## src/rtl/rv_pkg.sv

```systemverilog
// Shared RV decode definitions: opcodes, NOP, immediate formats
// and the decoded-field bundle used by the decode stage.
package rv_pkg;

    localparam logic [6:0] OPC_LUI    = 7'b0110111;
    localparam logic [6:0] OPC_AUIPC  = 7'b0010111;
    localparam logic [6:0] OPC_JAL    = 7'b1101111;
    localparam logic [6:0] OPC_JALR   = 7'b1100111;
    localparam logic [6:0] OPC_BRANCH = 7'b1100011;
    localparam logic [6:0] OPC_LOAD   = 7'b0000011;
    localparam logic [6:0] OPC_STORE  = 7'b0100011;
    localparam logic [6:0] OPC_OP_IMM = 7'b0010011;
    localparam logic [6:0] OPC_OP     = 7'b0110011;

    localparam logic [31:0] NOP = 32'h0000_0013;

    typedef enum logic [2:0] {
        FMT_I,
        FMT_S,
        FMT_B,
        FMT_U,
        FMT_J,
        FMT_NONE
    } imm_fmt_e;

    typedef struct packed {
        logic     uses_rs1;
        logic     uses_rs2;
        logic     writes_rd;
        imm_fmt_e fmt;
        logic     illegal;
    } dec_t;

    // Illegal instructions use no registers so they never stall.
    function automatic dec_t decode(input logic [31:0] instr,
                                    input int nregs);
        dec_t d;
        d = '{uses_rs1: 1'b0, uses_rs2: 1'b0, writes_rd: 1'b0,
              fmt: FMT_NONE, illegal: 1'b0};
        unique case (instr[6:0])
            OPC_LUI, OPC_AUIPC: begin
                d.writes_rd = 1'b1;
                d.fmt       = FMT_U;
            end
            OPC_JAL: begin
                d.writes_rd = 1'b1;
                d.fmt       = FMT_J;
            end
            OPC_JALR, OPC_LOAD, OPC_OP_IMM: begin
                d.uses_rs1  = 1'b1;
                d.writes_rd = 1'b1;
                d.fmt       = FMT_I;
            end
            OPC_BRANCH: begin
                d.uses_rs1 = 1'b1;
                d.uses_rs2 = 1'b1;
                d.fmt      = FMT_B;
            end
            OPC_STORE: begin
                d.uses_rs1 = 1'b1;
                d.uses_rs2 = 1'b1;
                d.fmt      = FMT_S;
            end
            OPC_OP: begin
                d.uses_rs1  = 1'b1;
                d.uses_rs2  = 1'b1;
                d.writes_rd = 1'b1;
            end
            default: d.illegal = 1'b1;
        endcase
        if ((d.uses_rs1 && int'(instr[19:15]) >= nregs) ||
            (d.uses_rs2 && int'(instr[24:20]) >= nregs) ||
            (d.writes_rd && int'(instr[11:7]) >= nregs))
            d.illegal = 1'b1;
        if (d.illegal)
            d = '{uses_rs1: 1'b0, uses_rs2: 1'b0, writes_rd: 1'b0,
                  fmt: FMT_NONE, illegal: 1'b1};
        return d;
    endfunction

endpackage

```

## src/rtl/decode_sb_stage_if.sv

```systemverilog
// Fetch, write-back and execute-side signals of the decode stage.
// The slave modport is the decode stage itself.
interface decode_sb_stage_if #(
    parameter int XLEN = 32
);
    localparam int SW = $clog2(XLEN);

    logic            if_valid_i;
    logic            if_ready_o;
    logic [31:0]     instr_i;
    logic [XLEN-1:0] pc_i;
    logic            flush_i;
    logic            wb_en_i;
    logic [4:0]      wb_rd_i;
    logic [XLEN-1:0] wb_data_i;
    logic            id_valid_o;
    logic            ex_ready_i;
    logic [31:0]     instr_o;
    logic [XLEN-1:0] pc_o;
    logic [XLEN-1:0] rs1_o;
    logic [XLEN-1:0] rs2_o;
    logic [XLEN-1:0] imm_o;
    logic [SW-1:0]   shamt_o;
    logic [4:0]      rd_o;
    logic            illegal_o;

    modport master (
        output if_valid_i, instr_i, pc_i, flush_i,
        output wb_en_i, wb_rd_i, wb_data_i, ex_ready_i,
        input  if_ready_o, id_valid_o, instr_o, pc_o,
        input  rs1_o, rs2_o, imm_o, shamt_o, rd_o, illegal_o
    );

    modport slave (
        input  if_valid_i, instr_i, pc_i, flush_i,
        input  wb_en_i, wb_rd_i, wb_data_i, ex_ready_i,
        output if_ready_o, id_valid_o, instr_o, pc_o,
        output rs1_o, rs2_o, imm_o, shamt_o, rd_o, illegal_o
    );

endinterface

```

## src/rtl/id_scoreboard.sv

```systemverilog
// Per-register count of issued-but-not-written-back results,
// with RAW and saturation hazard detection for the buffered instruction.
module id_scoreboard #(
    parameter int NREGS = 32,
    parameter int MAX_INFLIGHT = 3
) (
    input  logic       clk,
    input  logic       rst_n,
    input  logic       issue_en,
    input  logic [4:0] issue_rd,
    input  logic       wb_en,
    input  logic [4:0] wb_rd,
    input  logic       use_rs1,
    input  logic       use_rs2,
    input  logic [4:0] rs1,
    input  logic [4:0] rs2,
    input  logic [4:0] rd,
    output logic       hazard
);
    localparam int CW = $clog2(MAX_INFLIGHT + 1);

    logic [CW-1:0] cnt [32];

    for (genvar g = 0; g < 32; g++) begin : g_cnt
        if (g == 0 || g >= NREGS) begin : g_tie
            assign cnt[g] = '0;
        end else begin : g_reg
            logic          inc;
            logic          dec;
            logic [CW-1:0] q;
            assign inc = issue_en && issue_rd == 5'(g);
            assign dec = wb_en && wb_rd == 5'(g);
            // Same-cycle issue and write-back to one register cancel out.
            always_ff @(posedge clk or negedge rst_n) begin
                if (!rst_n)
                    q <= '0;
                else if (inc && !dec)
                    q <= q + 1'b1;
                else if (dec && !inc && q != '0)
                    q <= q - 1'b1;
            end
            assign cnt[g] = q;
        end
    end

    logic busy1;
    logic busy2;
    logic sat;

    // A lone pending write that lands this cycle is bypassed, not a hazard.
    always_comb begin
        busy1 = cnt[rs1] != '0 &&
                !(cnt[rs1] == CW'(1) && wb_en && wb_rd == rs1);
        busy2 = cnt[rs2] != '0 &&
                !(cnt[rs2] == CW'(1) && wb_en && wb_rd == rs2);
        sat = rd != '0 && cnt[rd] == CW'(MAX_INFLIGHT);
        hazard = (use_rs1 && rs1 != '0 && busy1) ||
                 (use_rs2 && rs2 != '0 && busy2) || sat;
    end

endmodule

```

## src/rtl/decode_sb_stage.sv

```systemverilog
// RV decode stage: instruction buffer, regfile with write-back bypass,
// immediate generation and scoreboard-based issue.
module decode_sb_stage
    import rv_pkg::*;
#(
    parameter int XLEN = 32,
    parameter int NREGS = 32,
    parameter int MAX_INFLIGHT = 3
) (
    input logic              clk_i,
    input logic              rstn_i,
    decode_sb_stage_if.slave bus
);
    localparam int AW = $clog2(NREGS);
    localparam int SW = $clog2(XLEN);

    logic            occ;
    logic [31:0]     ibuf;
    logic [XLEN-1:0] pbuf;
    logic [XLEN-1:0] rf [NREGS];

    dec_t       dec;
    logic       use1;
    logic       use2;
    logic [4:0] rs1;
    logic [4:0] rs2;
    logic [4:0] rd;
    logic       hazard;
    logic       id_valid;
    logic       issue;
    logic       if_ready;
    logic       accept;

    assign dec  = decode(ibuf, NREGS);
    assign rs1  = ibuf[19:15];
    assign rs2  = ibuf[24:20];
    assign use1 = occ && dec.uses_rs1;
    assign use2 = occ && dec.uses_rs2;
    assign rd   = (occ && dec.writes_rd) ? ibuf[11:7] : 5'd0;

    assign id_valid = occ && !hazard;
    assign issue    = id_valid && bus.ex_ready_i && !bus.flush_i;
    assign if_ready = !occ || issue;
    assign accept   = bus.if_valid_i && if_ready && !bus.flush_i;

    id_scoreboard #(
        .NREGS        (NREGS),
        .MAX_INFLIGHT (MAX_INFLIGHT)
    ) u_sb (
        .clk      (clk_i),
        .rst_n    (rstn_i),
        .issue_en (issue),
        .issue_rd (rd),
        .wb_en    (bus.wb_en_i),
        .wb_rd    (bus.wb_rd_i),
        .use_rs1  (use1),
        .use_rs2  (use2),
        .rs1      (rs1),
        .rs2      (rs2),
        .rd       (rd),
        .hazard   (hazard)
    );

    // Buffer refills on accept; flush kills both buffer and fetch.
    always_ff @(posedge clk_i or negedge rstn_i) begin
        if (!rstn_i) begin
            occ  <= 1'b0;
            ibuf <= NOP;
            pbuf <= '0;
        end else if (bus.flush_i) begin
            occ <= 1'b0;
        end else if (accept) begin
            occ  <= 1'b1;
            ibuf <= bus.instr_i;
            pbuf <= bus.pc_i;
        end else if (issue) begin
            occ <= 1'b0;
        end
    end

    // Register file write port; x0 and indices past NREGS are dropped.
    always_ff @(posedge clk_i or negedge rstn_i) begin
        if (!rstn_i) begin
            for (int i = 0; i < NREGS; i++)
                rf[i] <= '0;
        end else if (bus.wb_en_i && bus.wb_rd_i != 5'd0 &&
                     int'(bus.wb_rd_i) < NREGS) begin
            rf[bus.wb_rd_i[AW-1:0]] <= bus.wb_data_i;
        end
    end

    logic [XLEN-1:0] rs1_val;
    logic [XLEN-1:0] rs2_val;

    // Operand read with same-cycle write-back forwarding.
    always_comb begin
        rs1_val = '0;
        rs2_val = '0;
        if (use1 && rs1 != 5'd0)
            rs1_val = (bus.wb_en_i && bus.wb_rd_i == rs1) ?
                      bus.wb_data_i : rf[rs1[AW-1:0]];
        if (use2 && rs2 != 5'd0)
            rs2_val = (bus.wb_en_i && bus.wb_rd_i == rs2) ?
                      bus.wb_data_i : rf[rs2[AW-1:0]];
    end

    logic [XLEN-1:0] imm;

    // Sign-extending immediate selection by format.
    always_comb begin
        imm = '0;
        if (occ) begin
            unique case (dec.fmt)
                FMT_I: imm = XLEN'($signed(ibuf[31:20]));
                FMT_S: imm = XLEN'($signed({ibuf[31:25], ibuf[11:7]}));
                FMT_B: imm = XLEN'($signed({ibuf[31], ibuf[7],
                             ibuf[30:25], ibuf[11:8], 1'b0}));
                FMT_U: imm = XLEN'($signed({ibuf[31:12], 12'b0}));
                FMT_J: imm = XLEN'($signed({ibuf[31], ibuf[19:12],
                             ibuf[20], ibuf[30:21], 1'b0}));
                default: imm = '0;
            endcase
        end
    end

    logic sh_en;

    // Only SLLI/SRLI/SRAI (funct3 x01) carry a shift amount.
    assign sh_en = occ && !dec.illegal &&
                   ibuf[6:0] == OPC_OP_IMM && ibuf[13:12] == 2'b01;

    assign bus.if_ready_o = if_ready;
    assign bus.id_valid_o = id_valid;
    assign bus.instr_o    = occ ? ibuf : NOP;
    assign bus.pc_o       = occ ? pbuf : '0;
    assign bus.rs1_o      = rs1_val;
    assign bus.rs2_o      = rs2_val;
    assign bus.imm_o      = imm;
    assign bus.shamt_o    = sh_en ? ibuf[20 +: SW] : '0;
    assign bus.rd_o       = rd;
    assign bus.illegal_o  = occ && dec.illegal;

endmodule
```

## src/flat_wrapper.sv

```systemverilog
// flat-port wrapper written by rule: the top's interface ports become plain ports
module decode_sb_stage_flat import rv_pkg::*;
#(
    parameter int XLEN = 32,
    parameter int NREGS = 32,
    parameter int MAX_INFLIGHT = 3
)
  (clk_i, rstn_i, bus_if_valid_i, bus_instr_i, bus_pc_i, bus_flush_i, bus_wb_en_i, bus_wb_rd_i, bus_wb_data_i, bus_ex_ready_i, bus_if_ready_o, bus_id_valid_o, bus_instr_o, bus_pc_o, bus_rs1_o, bus_rs2_o, bus_imm_o, bus_shamt_o, bus_rd_o, bus_illegal_o);
  decode_sb_stage_if #(.XLEN(XLEN)) bus_i ();
  input logic clk_i;
  input logic rstn_i;
  input wire logic [$bits(bus_i.if_valid_i)-1:0] bus_if_valid_i;
  input wire logic [$bits(bus_i.instr_i)-1:0] bus_instr_i;
  input wire logic [$bits(bus_i.pc_i)-1:0] bus_pc_i;
  input wire logic [$bits(bus_i.flush_i)-1:0] bus_flush_i;
  input wire logic [$bits(bus_i.wb_en_i)-1:0] bus_wb_en_i;
  input wire logic [$bits(bus_i.wb_rd_i)-1:0] bus_wb_rd_i;
  input wire logic [$bits(bus_i.wb_data_i)-1:0] bus_wb_data_i;
  input wire logic [$bits(bus_i.ex_ready_i)-1:0] bus_ex_ready_i;
  output wire logic [$bits(bus_i.if_ready_o)-1:0] bus_if_ready_o;
  output wire logic [$bits(bus_i.id_valid_o)-1:0] bus_id_valid_o;
  output wire logic [$bits(bus_i.instr_o)-1:0] bus_instr_o;
  output wire logic [$bits(bus_i.pc_o)-1:0] bus_pc_o;
  output wire logic [$bits(bus_i.rs1_o)-1:0] bus_rs1_o;
  output wire logic [$bits(bus_i.rs2_o)-1:0] bus_rs2_o;
  output wire logic [$bits(bus_i.imm_o)-1:0] bus_imm_o;
  output wire logic [$bits(bus_i.shamt_o)-1:0] bus_shamt_o;
  output wire logic [$bits(bus_i.rd_o)-1:0] bus_rd_o;
  output wire logic [$bits(bus_i.illegal_o)-1:0] bus_illegal_o;
  assign bus_i.if_valid_i = bus_if_valid_i;
  assign bus_i.instr_i = bus_instr_i;
  assign bus_i.pc_i = bus_pc_i;
  assign bus_i.flush_i = bus_flush_i;
  assign bus_i.wb_en_i = bus_wb_en_i;
  assign bus_i.wb_rd_i = bus_wb_rd_i;
  assign bus_i.wb_data_i = bus_wb_data_i;
  assign bus_i.ex_ready_i = bus_ex_ready_i;
  assign bus_if_ready_o = bus_i.if_ready_o;
  assign bus_id_valid_o = bus_i.id_valid_o;
  assign bus_instr_o = bus_i.instr_o;
  assign bus_pc_o = bus_i.pc_o;
  assign bus_rs1_o = bus_i.rs1_o;
  assign bus_rs2_o = bus_i.rs2_o;
  assign bus_imm_o = bus_i.imm_o;
  assign bus_shamt_o = bus_i.shamt_o;
  assign bus_rd_o = bus_i.rd_o;
  assign bus_illegal_o = bus_i.illegal_o;
  decode_sb_stage #(.XLEN(XLEN), .NREGS(NREGS), .MAX_INFLIGHT(MAX_INFLIGHT)) u_core (.clk_i(clk_i), .rstn_i(rstn_i), .bus(bus_i));
endmodule
```

## config.mk

```make
export PLATFORM = asap7
export DESIGN_NAME = decode_sb_stage_flat
export DESIGN_NICKNAME = d
export VERILOG_FILES = /design/src/rtl/rv_pkg.sv /design/src/rtl/decode_sb_stage_if.sv /design/src/rtl/id_scoreboard.sv /design/src/rtl/decode_sb_stage.sv /design/src/flat_wrapper.sv
export SDC_FILE = /design/constraint.sdc
export NUM_CORES = 2
export LEC_CHECK = 0
export ABC_AREA = 1
export BUFFER_PORTS_ARGS = -buffer_cell BUFx3_ASAP7_75t_R
export CAP_MARGIN = 20
export CORE_MARGIN = 1
export CORE_UTILIZATION = 30
export CORNER = BC
export DETAILED_ROUTE_END_ITERATION = 16
export GPL_TIMING_DRIVEN = 0
export PLACE_DENSITY = 0.58
export SLEW_MARGIN = 20
export SYNTH_ARGS = -nofsm -noshare
export SYNTH_HDL_FRONTEND = slang
export SYNTH_SLANG_ARGS = --single-unit
export TNS_END_PERCENT = 1
```

## constraint.sdc

```tcl
# times in ps, capacitances in fF
create_clock -name clk_i -period 445 [get_ports clk_i]
set_input_delay 22.25 -clock clk_i [delete_from_list [all_inputs] [get_ports clk_i]]
set_output_delay 22.25 -clock clk_i [all_outputs]
set_load 0.5 [all_outputs]
```

==> results.tsv <==
metric	value	unit
synth_ff_type	DFFASRHQNx1	
cpMostUsedCell	OA21x2	
maxSlewViolCount	37	
dr.pass1.iters	6	
cp_cell_sequence	BUFx6f -> BUFx3 -> NAND2x2 -> INVx3 -> BUFx4f -> BUFx4f -> AO22x1 -> OA21x2 -> OR4x1 -> OA21x2 -> OA21x2 -> BUFx3	
pwr-share-comb	44.9	%
area_growth	18.1	%
ant_nets	0	
vias	112106	
peakVddDrop	6.27	mV
crit_buf_inv	6	
fin_nets	10852	
dr_wl_m4	13.9	mm
rsz0062_at_grt	true	
final_util	35.6	%
p_total	0.0146	W
grt_start_max_net_pins	116	
ys_async_sr_fraction	100	%
worstSetupPathType	register to output pin	
m2Wirelength	16.0	mm
outcome	finished with violations	
final_cells	11468	
violations	max-slew violations, negative setup slack	
pwr-share-seq	29.6	%
clockRootBuffer	BUFx16f	
io_buffer_count	278	
wl_m3	24.9	mm
drive_gt1_share	31.9	%
synth.distinct_cells	40	
hold_viol_final	0	
die_w	62.4	µm
start_kind	register	
clock_latency	94	ps
switching_share	41.3	%
seq_area_frac_synth	38.7	%
grt_pass1_vias	87456	
crit_slowest_cell	DFFASRHQNx1	
ys_seq_elements	1119	
cpLargestDelayFamily	buffers and inverters	
timing.final.crit_period	455	ps
hold_class	input pin to register	
p_sw	0.00604	W
insertedDiodeCount	0	
die_y	62.4	µm
drt-wirelength-per-cell	5.21	µm
maxCapViolCount	0	
tightestPinTransition	330	ps
coreArea	3640	µm²
grt_first_pass_wirelength	75.4	mm
relSlewSlack	-3.27	%
fin_crit_sh	102	%
yosysWarnings	1	
fillers	16976	
p_leak	682	nW
h-tree-depth	2	
initial_utilization	30.1	%
endpoint_kind	output pin	
vias_per_cell	9.78	
cts_sinks	1119	
die_area	3900	µm²
track_usage	17.4	%
gr-total-overflow	0	
p_per_area	11300	nW/µm²
clockBufferDepth	3	
finalSetupViolCount	17	
synth.avg_cell_area	0.128	µm²
drt_wl_total	59.8	mm
io_pins	280	
worst_path_largest_cell_delay	44	ps
fmaxAchievable	2200	MHz
fin_hold_ws	13.7	ps
cp_max_fo	10	
drcViolationCount	0	
path_clk_slew	16	ps
finalClockSkew	15.3	ps
synth_cells	8582	
placed_cells	10661	
worstPathRequired	423	ps
setup_slack	-9.98	ps
worst_ep_arrival_time	433	ps
topRoutingLayerUsed	M7	
cts_tree	built	
synth_area	1100	µm²
dp_hpwl	44.4	mm
gp_congestion	0.756	
pwr-share-clk	25.5	%
power.internal	0.00860	W
drtIter0Drc	3907	
num_rows	223	
numCtsBuffers	61	
## final timing paths
kind	from	to	slack (ps)	depth (start not counted)
setup / recovery	u_core.ibuf[15]	bus_rs1_o[5]	-10	12
hold / removal	bus_instr_i[15]	u_core.ibuf[15]	14	9
setup reg to reg	u_core.ibuf[23]	u_core.u_sb.g_cnt[6].g_reg.q[0]	4	19
hold reg to reg	u_core.u_sb.g_cnt[22].g_reg.q[1]	u_core.u_sb.g_cnt[22].g_reg.q[1]	43	1
max in group asynchronous	rstn_i	u_core.rf[787]	68	11
min in group asynchronous	rstn_i	u_core.pbuf[4]	19	8
## flip-flops by register name, summed over array words and instances, names as in the netlist
register / flops
u_core.rf: 992
u_core.u_sb.g_cnt.g_reg.q: 62
u_core.ibuf: 32
u_core.pbuf: 32
u_core.occ: 1
## through the flow
stage	setup TNS [ps]	setup WS [ps]	area, µm²
floorplan	0	85.7	1140
global placement	-843098	-935	1190
detailed placement	-238	-25.2	1190
CTS	-29.1	-3.74	1290
global route	-111	-7.44	1290
finish	-87.0	-9.98	1290
## layout by cell type (no fill, tap or decap), types with 9 or more instances in the layout
cell	count
BUFx2	1263
INVx1	1188
AO21x1	1182
OA21x2	1148
DFFASRHQNx1	1119
TIEHIx1	1119
AND3x1	999
BUFx3	433
OAI21x1	312
NAND2x1	307
AO22x1	256
AO221x1	186
NOR2x1	184
AOI21x1	162
AND2x2	106
OA211x2	104
NAND3x1	83
BUFx4f	69
AO32x1	67
BUFx24	61
NAND2x2	56
BUFx6f	54
AOI211x1	43
NOR3x1	37
OR5x1	33
BUFx12f	27
AOI221x1	26
BUFx16f	21
AOI22x1	20
OR4x1	19
INVx3	18
BUFx12	15
NOR2x2	14
XOR2x2	10
OAI22x1	9
## worst min-delay path: cells and delay by family
kind	cells	cell delay [ps]
AO/OA/AOI/OAI	1	5
buffers and inverters	7	85
AND/OR/NAND/NOR	1	7
## area by class of cell
type	instances	area, µm²	share of cell area, %
sequential	1119	424	32.8
multi-input combinational	5377	552	42.7
timing repair buffer	984	82.4	6.37
buffer	881	77.9	6.02
clock inverter	29	4.36	0.337
tap	671	19.6	1.51
clock buffer	86	30.8	2.38
inverter	1202	52.9	4.09
tie	1119	48.9	3.78
## cells in the mapped netlist (all sizes together), types with 26 or more instances
cell type,number,area [µm²]
OR5,33,3.85
AO21,1182,103
AND2,106,9.27
NOR2,198,17.7
NAND3,85,13.8
NOR3,39,6.52
AO22,256,33.6
AO32,67,7.81
AOI21,162,18.9
NAND2,363,34.8
AOI221,26,5.31
AO221,186,27.1
OA211,104,12.1
OAI21,312,36.4
BUF,883,66.7
INV,1202,52.7
DFFASRHQN,1119,424
AOI211,43,7.52
AND3,999,87.4
OA21,1148,117
## repair_timing
action,4_1_cts,5_1_grt
cloned,1,2
endpoints found under the hold margin,1230,0
pin swaps,6,13
gates resized for setup,458,30
setup buffers,20,14
hold buffers,649,0
setup endpoints to repair,93,40
## routing by layer
| metal | vias to the layer above | global-route usage [%] |
|---|---|---|
| M7 | - | 0 |
| M6 | 10 | 0.168 |
| M5 | 368 | 7.93 |
| M4 | 2407 | 14.0 |
| M3 | 15550 | 30.9 |
| M2 | 61079 | 34.1 |
| M1 | 32692 | - |
## kinds of logic after synthesis
kind of cell / share of synthesized area, %
buf+inv: 10.9
xor+xnor: 0.146
simple gates: 16.1
compound gates: 34.2
flops: 38.7
other cells: 0.00399
## power by group through the flow
stage	sequential, W	combinational (W)	clock, W
4_1_cts	0.00432	0.00620	0.00369
3_5_place_dp	0.00439	0.00585	0
6_report	0.00433	0.00658	0.00374
2_1_floorplan	0.00434	0.00418	0
3_3_place_gp	0.00457	0.00580	0
5_1_grt	0.00435	0.00651	0.00380
Note: power is estimated with default switching activity, not from simulation.
